$ cat src/rtl/reg_bank_arbiter.sv
// rtl/reg_bank_arbiter.sv - round-robin write arbiter for an 8x8-bit register bank
module reg_bank_arbiter #(
  parameter int NREQ  = 4,
  parameter int NREGS = 8
) (
  input  logic        clk,
  input  logic        rst,
  input  logic [3:0]  req,
  input  logic [11:0] waddr,
  input  logic [31:0] wdata,
  output logic [3:0]  gnt,
  output logic        busy,
  input  logic        clr,
  input  logic [2:0]  raddr,
  output logic [7:0]  rdata,
  output logic [15:0] wr_count
);

  typedef enum logic {S_IDLE, S_GRANT} state_t;

  state_t      r_state;
  logic [3:0]  r_gnt;
  logic [1:0]  r_ptr;
  logic [1:0]  r_win;
  logic [7:0]  r_bank [NREGS];
  logic [7:0]  r_rdata;
  logic [15:0] r_wr_count;

  logic [1:0]  w_win;
  logic        w_commit;
  logic [2:0]  w_waddr;
  logic [7:0]  w_wdata;

  assign gnt      = r_gnt;
  assign busy     = (r_state == S_GRANT);
  assign rdata    = r_rdata;
  assign wr_count = r_wr_count;

  // The write port is driven only in GRANT, using the latched winner's lanes.
  assign w_commit = (r_state == S_GRANT);

  // Round-robin pick: the lowest offset from r_ptr with req set wins (scan high to low so it lands last).
  always_comb begin
    w_win = 2'd0;
    for (int i = NREQ - 1; i >= 0; i--) begin
      if (req[r_ptr + 2'(i)]) begin
        w_win = r_ptr + 2'(i);
      end
    end
  end

  // Select the granted requester's address and data lanes.
  always_comb begin
    w_waddr = 3'd0;
    w_wdata = 8'd0;
    case (r_win)
      2'd0: begin w_waddr = waddr[2:0];  w_wdata = wdata[7:0];   end
      2'd1: begin w_waddr = waddr[5:3];  w_wdata = wdata[15:8];  end
      2'd2: begin w_waddr = waddr[8:6];  w_wdata = wdata[23:16]; end
      default: begin w_waddr = waddr[11:9]; w_wdata = wdata[31:24]; end
    endcase
  end

  // Arbitration FSM: IDLE picks a winner, GRANT commits it and advances the pointer.
  always_ff @(posedge clk) begin
    if (rst) begin
      r_state    <= S_IDLE;
      r_gnt      <= 4'd0;
      r_ptr      <= 2'd0;
      r_win      <= 2'd0;
      r_wr_count <= 16'd0;
    end else begin
      case (r_state)
        S_IDLE: begin
          if (req != 4'd0) begin
            r_win   <= w_win;
            r_gnt   <= 4'b0001 << w_win;
            r_state <= S_GRANT;
          end else begin
            r_gnt <= 4'd0;
          end
        end
        default: begin
          r_ptr   <= r_win + 2'd1;
          r_gnt   <= 4'd0;
          r_state <= S_IDLE;
          if (r_wr_count != 16'hFFFF) begin
            r_wr_count <= r_wr_count + 16'd1;
          end
        end
      endcase
    end
  end

  // Bank storage: a committing write beats the bank-wide clear for its own address.
  always_ff @(posedge clk) begin
    for (int i = 0; i < NREGS; i++) begin
      if (rst) begin
        r_bank[i] <= 8'd0;
      end else if (w_commit && (w_waddr == 3'(i))) begin
        r_bank[i] <= w_wdata;
      end else if (clr) begin
        r_bank[i] <= 8'd0;
      end
    end
  end

  // Registered read with write-through bypass so rdata shows the post-edge bank contents.
  always_ff @(posedge clk) begin
    if (rst) begin
      r_rdata <= 8'd0;
    end else if (w_commit && (w_waddr == raddr)) begin
      r_rdata <= w_wdata;
    end else if (clr) begin
      r_rdata <= 8'd0;
    end else begin
      r_rdata <= r_bank[raddr];
    end
  end

endmodule

$ cat config.mk
export PLATFORM = asap7
export DESIGN_NAME = reg_bank_arbiter
export DESIGN_NICKNAME = d
export VERILOG_FILES = /design/src/rtl/reg_bank_arbiter.sv
export SDC_FILE = /design/constraint.sdc
export NUM_CORES = 1
export LEC_CHECK = 0
export BUFFER_PORTS_ARGS = -buffer_cell BUFx2_ASAP7_75t_R
export CORE_MARGIN = 1
export CORE_UTILIZATION = 50
export CORNER = TC
export DETAILED_ROUTE_END_ITERATION = 10
export GPL_TIMING_DRIVEN = 0
export PLACE_DENSITY = 0.83
export SLEW_MARGIN = 20
export SYNTH_ARGS = -nofsm -noshare
export SYNTH_HDL_FRONTEND = slang
export SYNTH_SLANG_ARGS = --single-unit
$ cat constraint.sdc
# times in ps, capacitances in fF
create_clock -name clk -period 420 [get_ports clk]
set_input_delay 84 -clock clk [delete_from_list [all_inputs] [get_ports clk]]
set_output_delay 84 -clock clk [all_outputs]
set_load 2 [all_outputs]
Yosys cells after proc, flatten, opt, wreduce, memory -nomap -nowiden
Memories as Yosys holds them, arrays and structs flattened.
Index checks and enable logic that the tools add are counted.
{ "word_totals": {"n_memories": 1, "latch_bits": 0, "mem_bits_rw": 64, "output_inout_bits": 29, "regBits": 33, "romBits": 0} }
{ "op_classes": {"div": 0, "n_mul": 0, "bitwise_logic": 18, "order_cmp": 4, "shift": 1, "n_eq_ne": 11, "n_addsub": 5, "mux": 84, "reduce_logical": 16} }
{ "memory_table": {"columns": ["name", "words", "width", "rd", "rd_ports_with_merged_regs", "write_ports", "line", "text"], "rows": [
  ["r_bank", 8, 8, 1, 0, 8, "25", "logic [7:0] r_bank [NREGS];"]
]} }
{ "ops": {"columns": ["op", "count"], "rows": [
  ["8-bit two-way mux", 18],
  ["1-bit two-way mux", 56],
  ["8-bit case mux with 3 select lines", 1],
  ["16-bit by 1-bit adder with 16-bit output (second input constant)", 1],
  ["16-bit != test (second input constant)", 1],
  ["1-bit OR", 16],
  ["3-bit == test (second input constant)", 4],
  ["2-bit by 3-bit < comparator with 1-bit output (second input constant)", 4],
  ["1-bit logical AND", 9],
  ["3-bit case mux with 3 select lines", 1],
  ["1-bit binary-select mux with 2-bit select", 4],
  ["2-bit two-way mux", 4],
  ["3-bit by 2-bit == test with 1-bit output (second input constant)", 2],
  ["2-bit by 1-bit adder with 2-bit output (second input constant)", 2],
  ["2-bit adder (second input constant)", 2],
  ["2-bit AND reduction", 2],
  ["4-bit nonzero test", 1],
  ["1-bit by 2-bit << shifter with 4-bit output (first input constant)", 1],
  ["3-bit by 1-bit == test with 1-bit output (second input constant)", 1],
  ["3-bit == test", 1],
  ["3-bit logical NOT", 1],
  ["3-bit OR reduction", 1],
  ["2-bit by 1-bit == test with 1-bit output (second input constant)", 1],
  ["2-bit == test (second input constant)", 1],
  ["other kinds (3)", 4]
]} }

Longest topological paths before layout
Gate-level depths: netlist of run 1.
{ "depth": {"word_depth": 9, "depth_mapped": 8, "mapped_depth_nobuf": 6} }

Worst setup path after synthesis of run 1
OpenSTA, ideal clock, no wires.
{ "synth_timing": {"kind": "register -> register", "from": "reg r_wr_count[0] (netlist: wr_count[0])", "to": "reg r_wr_count[9] (netlist: wr_count[9])", "path_stages_with_launch": 8, "arrival_ps": 306.1, "required_ps": 399.6, "setup_slack_ps": 93.5, "path_cell_list": "DFFHQNx1 OR5x1 OR5x1 OAI21x1 BUFx6f OR2x2 XNOR2x2 NOR2x1"} }
{ "synth_between": {"elab_chain_cells": 2, "elab_cells_between_ends": 3, "cone_classes": "add/sub: 1; eq/ne: 1; reduce/logical: 1"} }
{ "synth_rtl": {"columns": ["element", "line", "text"], "rows": [
  ["start: declaration", "27", "logic [15:0] r_wr_count;"],
  ["start signal: assignment", "88", "r_wr_count <= r_wr_count + 16'd1;"],
  ["parallel branches: the longest is 2 deep, another holds 16-bit by 1-bit adder with 16-bit output", null, null]
]} }
Parallel ways; which one is timed is not known.
A chain may end at the register's enable or synchronous reset.

Final worst setup path of run 1
Same ends and word-level chain as after synthesis.

==> flow_summary.ini, run 1 <==
[outcome]
status = completed

[floorplan]
die_w_um = 14.1
coreArea_um2 = 143
row_count = 44
initial_utilization_pct = 51.1
dieHeight_um = 14.1
die_area_um2 = 199
io_pins = 83

[critical_path]
worstSetupPathType = register to register
r2r_cells = 7
slowest_delay_ps = 76
reg2reg_to = wr_count[9]
path_cells = OR5x1, OR5x1, OAI21x1, BUFx6f, OR2x2, XNOR2x2, NOR2x1
crit_top_cell = OR5x1
worstPathArrival_ps = 405
critPathRequiredTime_ps = 475
r2r-start = wr_count[0]
startpoint = wr_count[0]
r2r_setup_slack_ps = 69
cp-start-kind = register
cp_max_fo = 10
slowest_stage = DFFHQNx1
cp-end-kind = register

[clock_tree]
cts.sinks = 97
h-tree-depth = 3
post-cts-setup-buffers = 0
clockBufferDepth = 2
cts.clk_slew.worst_paths_ps = 27
clkLatencyLatePin_ps = 68
cts-resized-gates = 0
clockRootBuffer = BUFx4
cts_tree = done
numCtsBuffers = 9
cts_hold_buf = 0

[sta]
post-route-period-util_pct = 83.5
worst_pin_slew_ps = 118
final_max_slew_viol_count = 0
setup_tns_ps = 0
finClkSkew_ps = 5.55
rsz0062_at_grt = no
max_freq_mhz = 2850
finalHoldViolations = 0
finalCriticalPeriod_ps = 351
setup_viol_count_final = 0
relSlewSlack_pct = 63.3

[worst_hold_path]
hold_class = register to register
min_path_cells = 1
hold_end = r_bank[2][4]
worstHoldStart = r_bank[2][4]

[synthesis]
syn_nets = 640
ys_seq_area_share_pct = 38.7
synth_area_per_cell_um2 = 0.125
syn-cell-area_um2 = 73.1
synth_cells = 586
synth.top_cell.area_share_pct = 38.7
yosys_warnings = 1
yosys.cell_types.count = 28
yosys.area.top_type = DFFHQNx1
ys_ff_latch = 97
netlist_top_cells_area = DFFHQNx1 39%, OAI22x1 6.4%, OA211x2 6.1%

[final_layout]
final_common_cell = BUFx2
antenna_cells = 0
nNetsFinal = 731
final_cell_mix = 112 x BUFx2, 101 x INVx1, 97 x DFFHQNx1, 41 x NAND2x1, 39 x AND2x2
syn2layout_area_growth_pct = 14.6
layout-drive-gt1-share_pct = 34.7

[global_routing]
track_usage_pct = 10.6
grt_pass1_vias = 5476
grt_max_degree = 16
grtUsagem4_pct = 4.61
grt_pass1_wl_mm = 2.64
grt-busiest-layer = M2
grt-ovfl-total = 0
grt_util_m3_pct = 21.7
use_m2_pct = 22.3

[route]
routedWlPerCell_um = 2.15
via_per_inst = 7.47
ant_nets = 0
wirelength_mm = 1.65
firstDrtPassIters = 4
drtIter0Drc = 138
vias = 5748
route.detailed.drc = 0

[power_and_ir_drop]
power_per_cell_area_mw_per_mm2 = 7520
total_power_uw = 630
worst_ir_drop_vdd_mv = 2.32
p_leak_uw = 0.0700

[placement]
gp_congestion = 0.676
port_buffers = 80
dp_hpwl_mm = 1.32

[flow_run]
maxCapViolations = 0
[registers in the layout, indices dropped and copies added (netlist names)]
| name | flops |
|---|---|
| gnt | 4 |
| wr_count | 16 |
| r_win | 2 |
| r_bank | 64 |
| r_ptr | 2 |
| busy | 1 |
| rdata | 8 |
[cell type report]
type	instances	area, um^2
multi-input cells	355	37.9
plain buffers	33	2.48
fillers	703	59.3
clock buffers	13	2.11
well taps	88	2.57
inverters	101	4.42
repair buffers	80	5.83
clock inverters	2	0.146
flip-flops and latches	97	28.3
[report_power, final]
part	total [uW]	internal, uW	switching, uW
sequential	291	285	5.82
combinational	145	61.6	83.3
clock	194	102	91.5
total	630	449	181
[how the worst max path moves through the flow]
stage,end,cells after the start
2_1_floorplan,wr_count[9],7
3_3_place_gp,wr_count[9],7
3_5_place_dp,wr_count[9],7
4_1_cts,wr_count[9],7
5_1_grt,wr_count[9],7
6_report,wr_count[9],7
[critical path, delay by kind of cell (launching register included)]
family | cells | cell delay, ps
simple gates | 4 | 165
flops | 1 | 76
xor+xnor | 1 | 37
compound gates | 1 | 31
buf+inv | 1 | 28
[cell usage after synthesis]
| cell type | number |
|---|---|
| AND2x2 | 39 |
| AND3x1 | 16 |
| AND3x2 | 1 |
| AND4x1 | 1 |
| AO211x2 | 2 |
| AO21x1 | 33 |
| AO22x1 | 8 |
| AO32x1 | 32 |
| AOI211x1 | 1 |
| AOI21x1 | 6 |
| BUFx2 | 32 |
| BUFx6f | 1 |
| DFFHQNx1 | 97 |
| INVx1 | 101 |
| NAND2x1 | 41 |
| NAND2x2 | 4 |
| NOR2x1 | 13 |
| OA211x2 | 38 |
| OA21x2 | 2 |
| OAI21x1 | 15 |
| OAI22x1 | 32 |
| OR2x2 | 11 |
| OR3x1 | 25 |
| OR4x1 | 9 |
| OR5x1 | 15 |
| OR5x2 | 1 |
| XNOR2x2 | 9 |
| XOR2x2 | 1 |
[layer usage]
layer,vias to the layer above,routed length (um)
M4,54,253
M6,0,0
M2,3031,537
M3,429,812
M5,2,48
M1,2232,-
M7,-,0
[metrics by stage]
| stage | std cells | setup WS, ps | hold slack, ps | utilization [%] | cell area, um^2 |
|---|---|---|---|---|---|
| final | 769 | 69.2 | 51.8 | 58.6 | 83.8 |
| after global placement | 754 | 74.6 | 52.0 | 57.0 | 81.5 |
| after global routing | 769 | 59.0 | 51.6 | 58.6 | 83.8 |
| after floorplan | 586 | 93.5 | 50.3 | - | 73.1 |
| after detailed placement | 754 | 70.2 | 52.1 | 57.0 | 81.5 |
| after CTS | 769 | 70.9 | 51.8 | 58.6 | 83.8 |
[logic make-up (layout without fill, tap and decap cells)]
kind of cell              Yosys count  in the layout  synth area share [%]
DFF                                97             97                  38.7
and+or+nand+nor                   176            176                  22.3
buffers and inverters             134            229                  9.43
xor gates and xnor gates           10             10                  2.19
AOI/OAI and AO/OA                 169            169                  27.4
No activity file was read; power rests on OpenSTA's default activity.
==> inputs of run 2 (changes only) <==
Settings changed: ABC_AREA from default to 1, PLACE_DENSITY 0.83 to 0.82.
Clock period 420 ps to 340 ps, I/O delays scaled along.
==> run 2 against run 1 <==
Compared with the run above:
- combinational power grew 72%
- critical endpoint is now r_bank[4][4]
- total power grew 28%
- global-route usage fell by 0.84 points
- die area rose by 12%
- count of clock-buffer cells in the layout down 2
- maximum frequency grew 6.9%
- utilization shrank 1.2 points
- critical path type unchanged
- routed wire length rose by 6.2%
- first-iteration DRC count decreased by 15%
==> flow_summary.ini, run 2 <==
[sta]
setup_tns_ps = 0
worst_pin_slew_ps = 116
finClkSkew_ps = 5.47
finalHoldViolations = 0
max_freq_mhz = 3050
finalCriticalPeriod_ps = 328
relSlewSlack_pct = 63.9
post-route-period-util_pct = 96.5
final_max_slew_viol_count = 0
setup_slack_ps = 11.7
setup_viol_count_final = 0
rsz0062_at_grt = no

[global_routing]
grt_pass1_vias = 5747
track_usage_pct = 9.75
grt-ovfl-total = 0
grt_pass1_wl_mm = 2.78
grt_max_degree = 17

[final_layout]
regArea_um2 = 28.3
design_area_um2 = 93.5
syn2layout_area_growth_pct = 12.6
largest_reg_flops = 64
layout-drive-gt1-share_pct = 27.7
final_cell_mix = 101 x BUFx2, 97 x DFFHQNx1, 88 x INVx1, 55 x NOR2x1, 55 x AOI21x1
layout.cells.non_filler = 841
nNetsFinal = 797
fillers = 802
antenna_cells = 0
top_register = r_bank
final_common_cell = BUFx2
multiInputGateArea_um2 = 47.4

[critical_path]
r2r_setup_slack_ps = 12
startpoint = r_win[1]
critPathRequiredTime_ps = 406
cp-end-kind = register
worstSetupPathType = register to register
r2r-start = r_win[1]
cp-start-kind = register
cp_max_fo = 10
worstPathArrival_ps = 394
reg2reg_to = r_bank[4][4]
r2r_cells = 9

[clock_tree]
clkLatencyLatePin_ps = 68
cts-resized-gates = 0
cts.clk_slew.worst_paths_ps = 30
numCtsBuffers = 9
cts_hold_buf = 0
cts_tree = done
cts.sinks = 97
post-cts-setup-buffers = 0
clockBufferDepth = 2
h-tree-depth = 3
clockRootBuffer = BUFx4

[power_and_ir_drop]
clkPwrFrac_pct = 24.1
p_int_uw = 509
power_per_cell_area_mw_per_mm2 = 8640
total_power_uw = 808
pwr-share-seq_pct = 44.9
p_sw_share_pct = 37.0
switching_power_uw = 299
power_frac_comb_pct = 31.0
worst_ir_drop_vdd_mv = 2.52
p_leak_uw = 0.0767

[synthesis]
ys_seq_area_share_pct = 34.1
ys_ff_latch = 97
yosys.cell_types.count = 33
netlist_top_cells_area = DFFHQNx1 34%, OAI22x1 8.4%, AOI21x1 7.7%
synth_area_per_cell_um2 = 0.127
synth_ff_type = DFFHQNx1
yosysMostFrequentCell = DFFHQNx1
synth_commonest_cells = 97 x DFFHQNx1, 89 x INVx1, 55 x AOI21x1, 55 x NOR2x1, 53 x AO21x1
synth.top_cell.area_share_pct = 34.1
yosys.area.top_type = DFFHQNx1
async_flop_share_pct = 0
yosys_warnings = 1
syn_nets = 706
syn-cell-area_um2 = 83.0
synth_cells = 652

[route]
route.detailed.drc = 0
drtIter0Drc = 117
via_per_inst = 7.07
firstDrtPassIters = 3
vias = 5948
wirelength_mm = 1.76
routedWlPerCell_um = 2.09
ant_nets = 0

[worst_hold_path]
hold_end = rdata[5]
worstHoldStart = rst
min_path_cells = 2
hold_class = input pin to register

[placement]
dp_cells = 826
dp_hpwl_mm = 1.39
gp_congestion = 0.574
place_area_um2 = 91.6
pre_cts_ws_ps = 16.1
port_buffers = 80

[floorplan]
dieHeight_um = 14.9
die_area_um2 = 222
coreArea_um2 = 163
die_w_um = 14.9
initial_utilization_pct = 50.9
row_count = 47
io_pins = 83

[flow_run]
maxCapViolations = 0

[outcome]
status = completed
==> run 2: area by class of cell <==
cell class | count | area share (%)
Buffer | 33 | 3.07
Clock buffer | 11 | 1.33
Timing Repair Buffer | 80 | 6.24
Sequential cell | 97 | 30.2
Tap cell | 94 | 2.93
Multi-Input combinational cell | 423 | 50.6
Clock inverter | 4 | 0.686
Inverter | 99 | 4.86
==> run 2: power groups by stage <==
stage | combinational, uW | sequential [uW] | clock [uW]
floorplan | 204 | 377 | 0
global placement | 245 | 378 | 0
detailed placement | 249 | 378 | 0
CTS | 249 | 363 | 195
global route | 260 | 363 | 205
finish | 250 | 363 | 195
==> run 2: per-stage QoR <==
step | hold slack [ps] | utilization, %
after global routing | 21.5 | 57.3
after CTS | 23.6 | 57.3
after global placement | 50.7 | 56.2
after floorplan | 49.9 | -
after detailed placement | 51.6 | 56.2
final | 27.4 | 57.3
==> run 2: routing by layer <==
layer | GRT usage, % | vias to the layer above | routed length (um)
M3 | 19.9 | 329 | 882
M4 | 2.75 | 73 | 164
M7 | 0 | - | 0
M2 | 21.0 | 3198 | 626
M1 | - | 2348 | -
M5 | 3.71 | 0 | 82
M6 | 0 | 0 | 0
==> run 2: worst max-delay path by stage <==
stage | endpoint
after floorplan | rdata[0]
after global placement | r_bank[4][1]
after detailed placement | r_bank[4][1]
after CTS | r_bank[4][1]
after global routing | r_bank[4][4]
final | r_bank[4][4]
==> run 2: cell families after synthesis <==
family / count (synthesis) / share of synthesized area, %
AOI/OAI and AO/OA: 223 / 31.2
xor gates and xnor gates: 8 / 1.54
buffers and inverters: 132 / 8.92
DFF: 97 / 34.1
and+or+nand+nor: 192 / 24.3
==> run 2: critical path, cell delays in order (launching register included) <==
cell	delay, ps
DFFHQNx1	57
BUFx6f	28
BUFx3	32
NAND2x1	27
INVx2	21
AOI22x1	22
NAND3x1	18
INVx1	57
NOR2x1	27
AO21x2	29
==> inputs of run 3 (changes only) <==
Clock period 340 ps to 330 ps, I/O delays scaled along.
==> run 3 against run 2 <==
Compared with the run above:
- sequential share of layout area barely moved
- combinational power rose by 3%
- clock skew did not move
- hold slack got worse by 2.0 ps
- critical path depth rose by 1
- routed wire length did not move
- critical path type unchanged
==> flow_summary.ini, run 3 (same netlist as run 2, synthesis figures left out) <==
[sta]
final_max_slew_viol_count = 0
worst_pin_slew_ps = 114
finClkSkew_ps = 5.47
setup_viol_count_final = 0
relSlewSlack_pct = 64.3
post-route-period-util_pct = 96.9
rsz0062_at_grt = no
max_freq_mhz = 3130
setup_slack_ps = 10.1
finalHoldViolations = 0
setup_tns_ps = 0
finalCriticalPeriod_ps = 320
holdWs_ps = 25.4

[global_routing]
grt_max_degree = 17
grt_pass1_vias = 5747
grt_pass1_wl_mm = 2.78
track_usage_pct = 9.75
grt-ovfl-total = 0

[worst_hold_path]
hold_class = input pin to register

[clock_tree]
cts_hold_buf = 0
post-cts-setup-buffers = 0
clockBufferDepth = 2
h-tree-depth = 3
cts.sinks = 97
cts.clk_slew.worst_paths_ps = 30
cts_tree = done
clkLatencyLatePin_ps = 68
numCtsBuffers = 9
clockRootBuffer = BUFx4

[placement]
dp_hpwl_mm = 1.39
gp_congestion = 0.574
port_buffers = 80
pre_cts_ws_ps = 6.08
dp_cells = 826

[final_layout]
final_cell_mix = 101 x BUFx2, 97 x DFFHQNx1, 86 x INVx1, 55 x NOR2x1, 55 x AOI21x1
multiInputGateArea_um2 = 47.4
layout.cells.non_filler = 841
regArea_um2 = 28.3
utilization_pct = 57.4
antenna_cells = 0
final_common_cell = BUFx2
layout-drive-gt1-share_pct = 28.0
largest_reg_flops = 64
nNetsFinal = 797
top_register = r_bank
syn2layout_area_growth_pct = 12.6
fillers = 802

[outcome]
status = completed

[critical_path]
worstPathArrival_ps = 373
cp-start-kind = register
path_cells = BUFx6f, INVx3, NAND3x1, NAND2x1, NOR2x2, INVx1, NOR2x1, AO21x1, BUFx3, OAI22x1
critPathRequiredTime_ps = 383
cp_max_fo = 9
worstSetupPathType = register to register
slowest_delay_ps = 57
slowest_stage = DFFHQNx1
cp-end-kind = register

[route]
ant_nets = 0
firstDrtPassIters = 3
vias = 5948
via_per_inst = 7.07
wirelength_mm = 1.76
routedWlPerCell_um = 2.09
drtIter0Drc = 117
route.detailed.drc = 0

[power_and_ir_drop]
power_per_cell_area_mw_per_mm2 = 8900
p_leak_uw = 0.0767
worst_ir_drop_vdd_mv = 2.60

[floorplan]
row_count = 47
coreArea_um2 = 163
dieHeight_um = 14.9
initial_utilization_pct = 50.9
die_area_um2 = 222
io_pins = 83
die_w_um = 14.9

[flow_run]
maxCapViolations = 0
[run 3: cell count changes in the layout (fill, tap and decap cells not counted)]
cell   delta
INVx1     -2
INVx2     +2
[run 3: metrics by stage]
step                area [um^2]  total power [uW]
detailed placement         91.6               646
CTS                        93.5               832
finish                     93.5               833
floorplan                  83.0               598
global route               93.5               854
global placement           91.6               641
[run 3: what timing repair did]
action                                 CTS  global route
pin swaps                                0             0
setup endpoints to repair                1             3
gates cloned                             0             0
endpoints found under the hold margin    0             0
gates resized for setup                  1             2
[run 3: worst max-delay path, delay by kind of cell (launching register included)]
family / cells / cell delay [ps]
compound gates: 2 / 51
flops: 1 / 57
simple gates: 4 / 93
buf+inv: 4 / 96
[run 3: path summary, 6_finish.rpt]
check / slack, ps / depth (start not counted) / end / from
max: 10 / 10 / r_bank[5][1] / r_win[0]
min: 25 / 2 / rdata[5] / rst
max reg2reg: 10 / 10 / r_bank[5][1] / r_win[0]
min reg2reg: 51 / 1 / r_bank[3][0] / r_bank[3][0]
[run 3: layout make-up]
cell class / instances / share of cell area, %
multi-input combinational: 423 / 50.6
sequential: 97 / 30.2
inverter: 99 / 4.89
buffer: 33 / 3.07
clock buffer: 11 / 1.32
timing repair buffer: 80 / 6.23
tap: 94 / 2.93
clock inverter: 4 / 0.686
[run 3: layer usage]
metal	vias to the layer above	routed length (um)	global-route usage [%]
M1	2348	-	-
M2	3198	626	21.0
M3	329	882	19.9
M4	73	164	2.75
M5	0	82	3.71
M6	0	0	0
M7	-	0	0
[run 3: power breakdown]
part	total (uW)	internal (uW)	switching, uW
combinational	258	82.6	176
clock	200	75.9	125
sequential	374	366	7.74
total	833	524	308
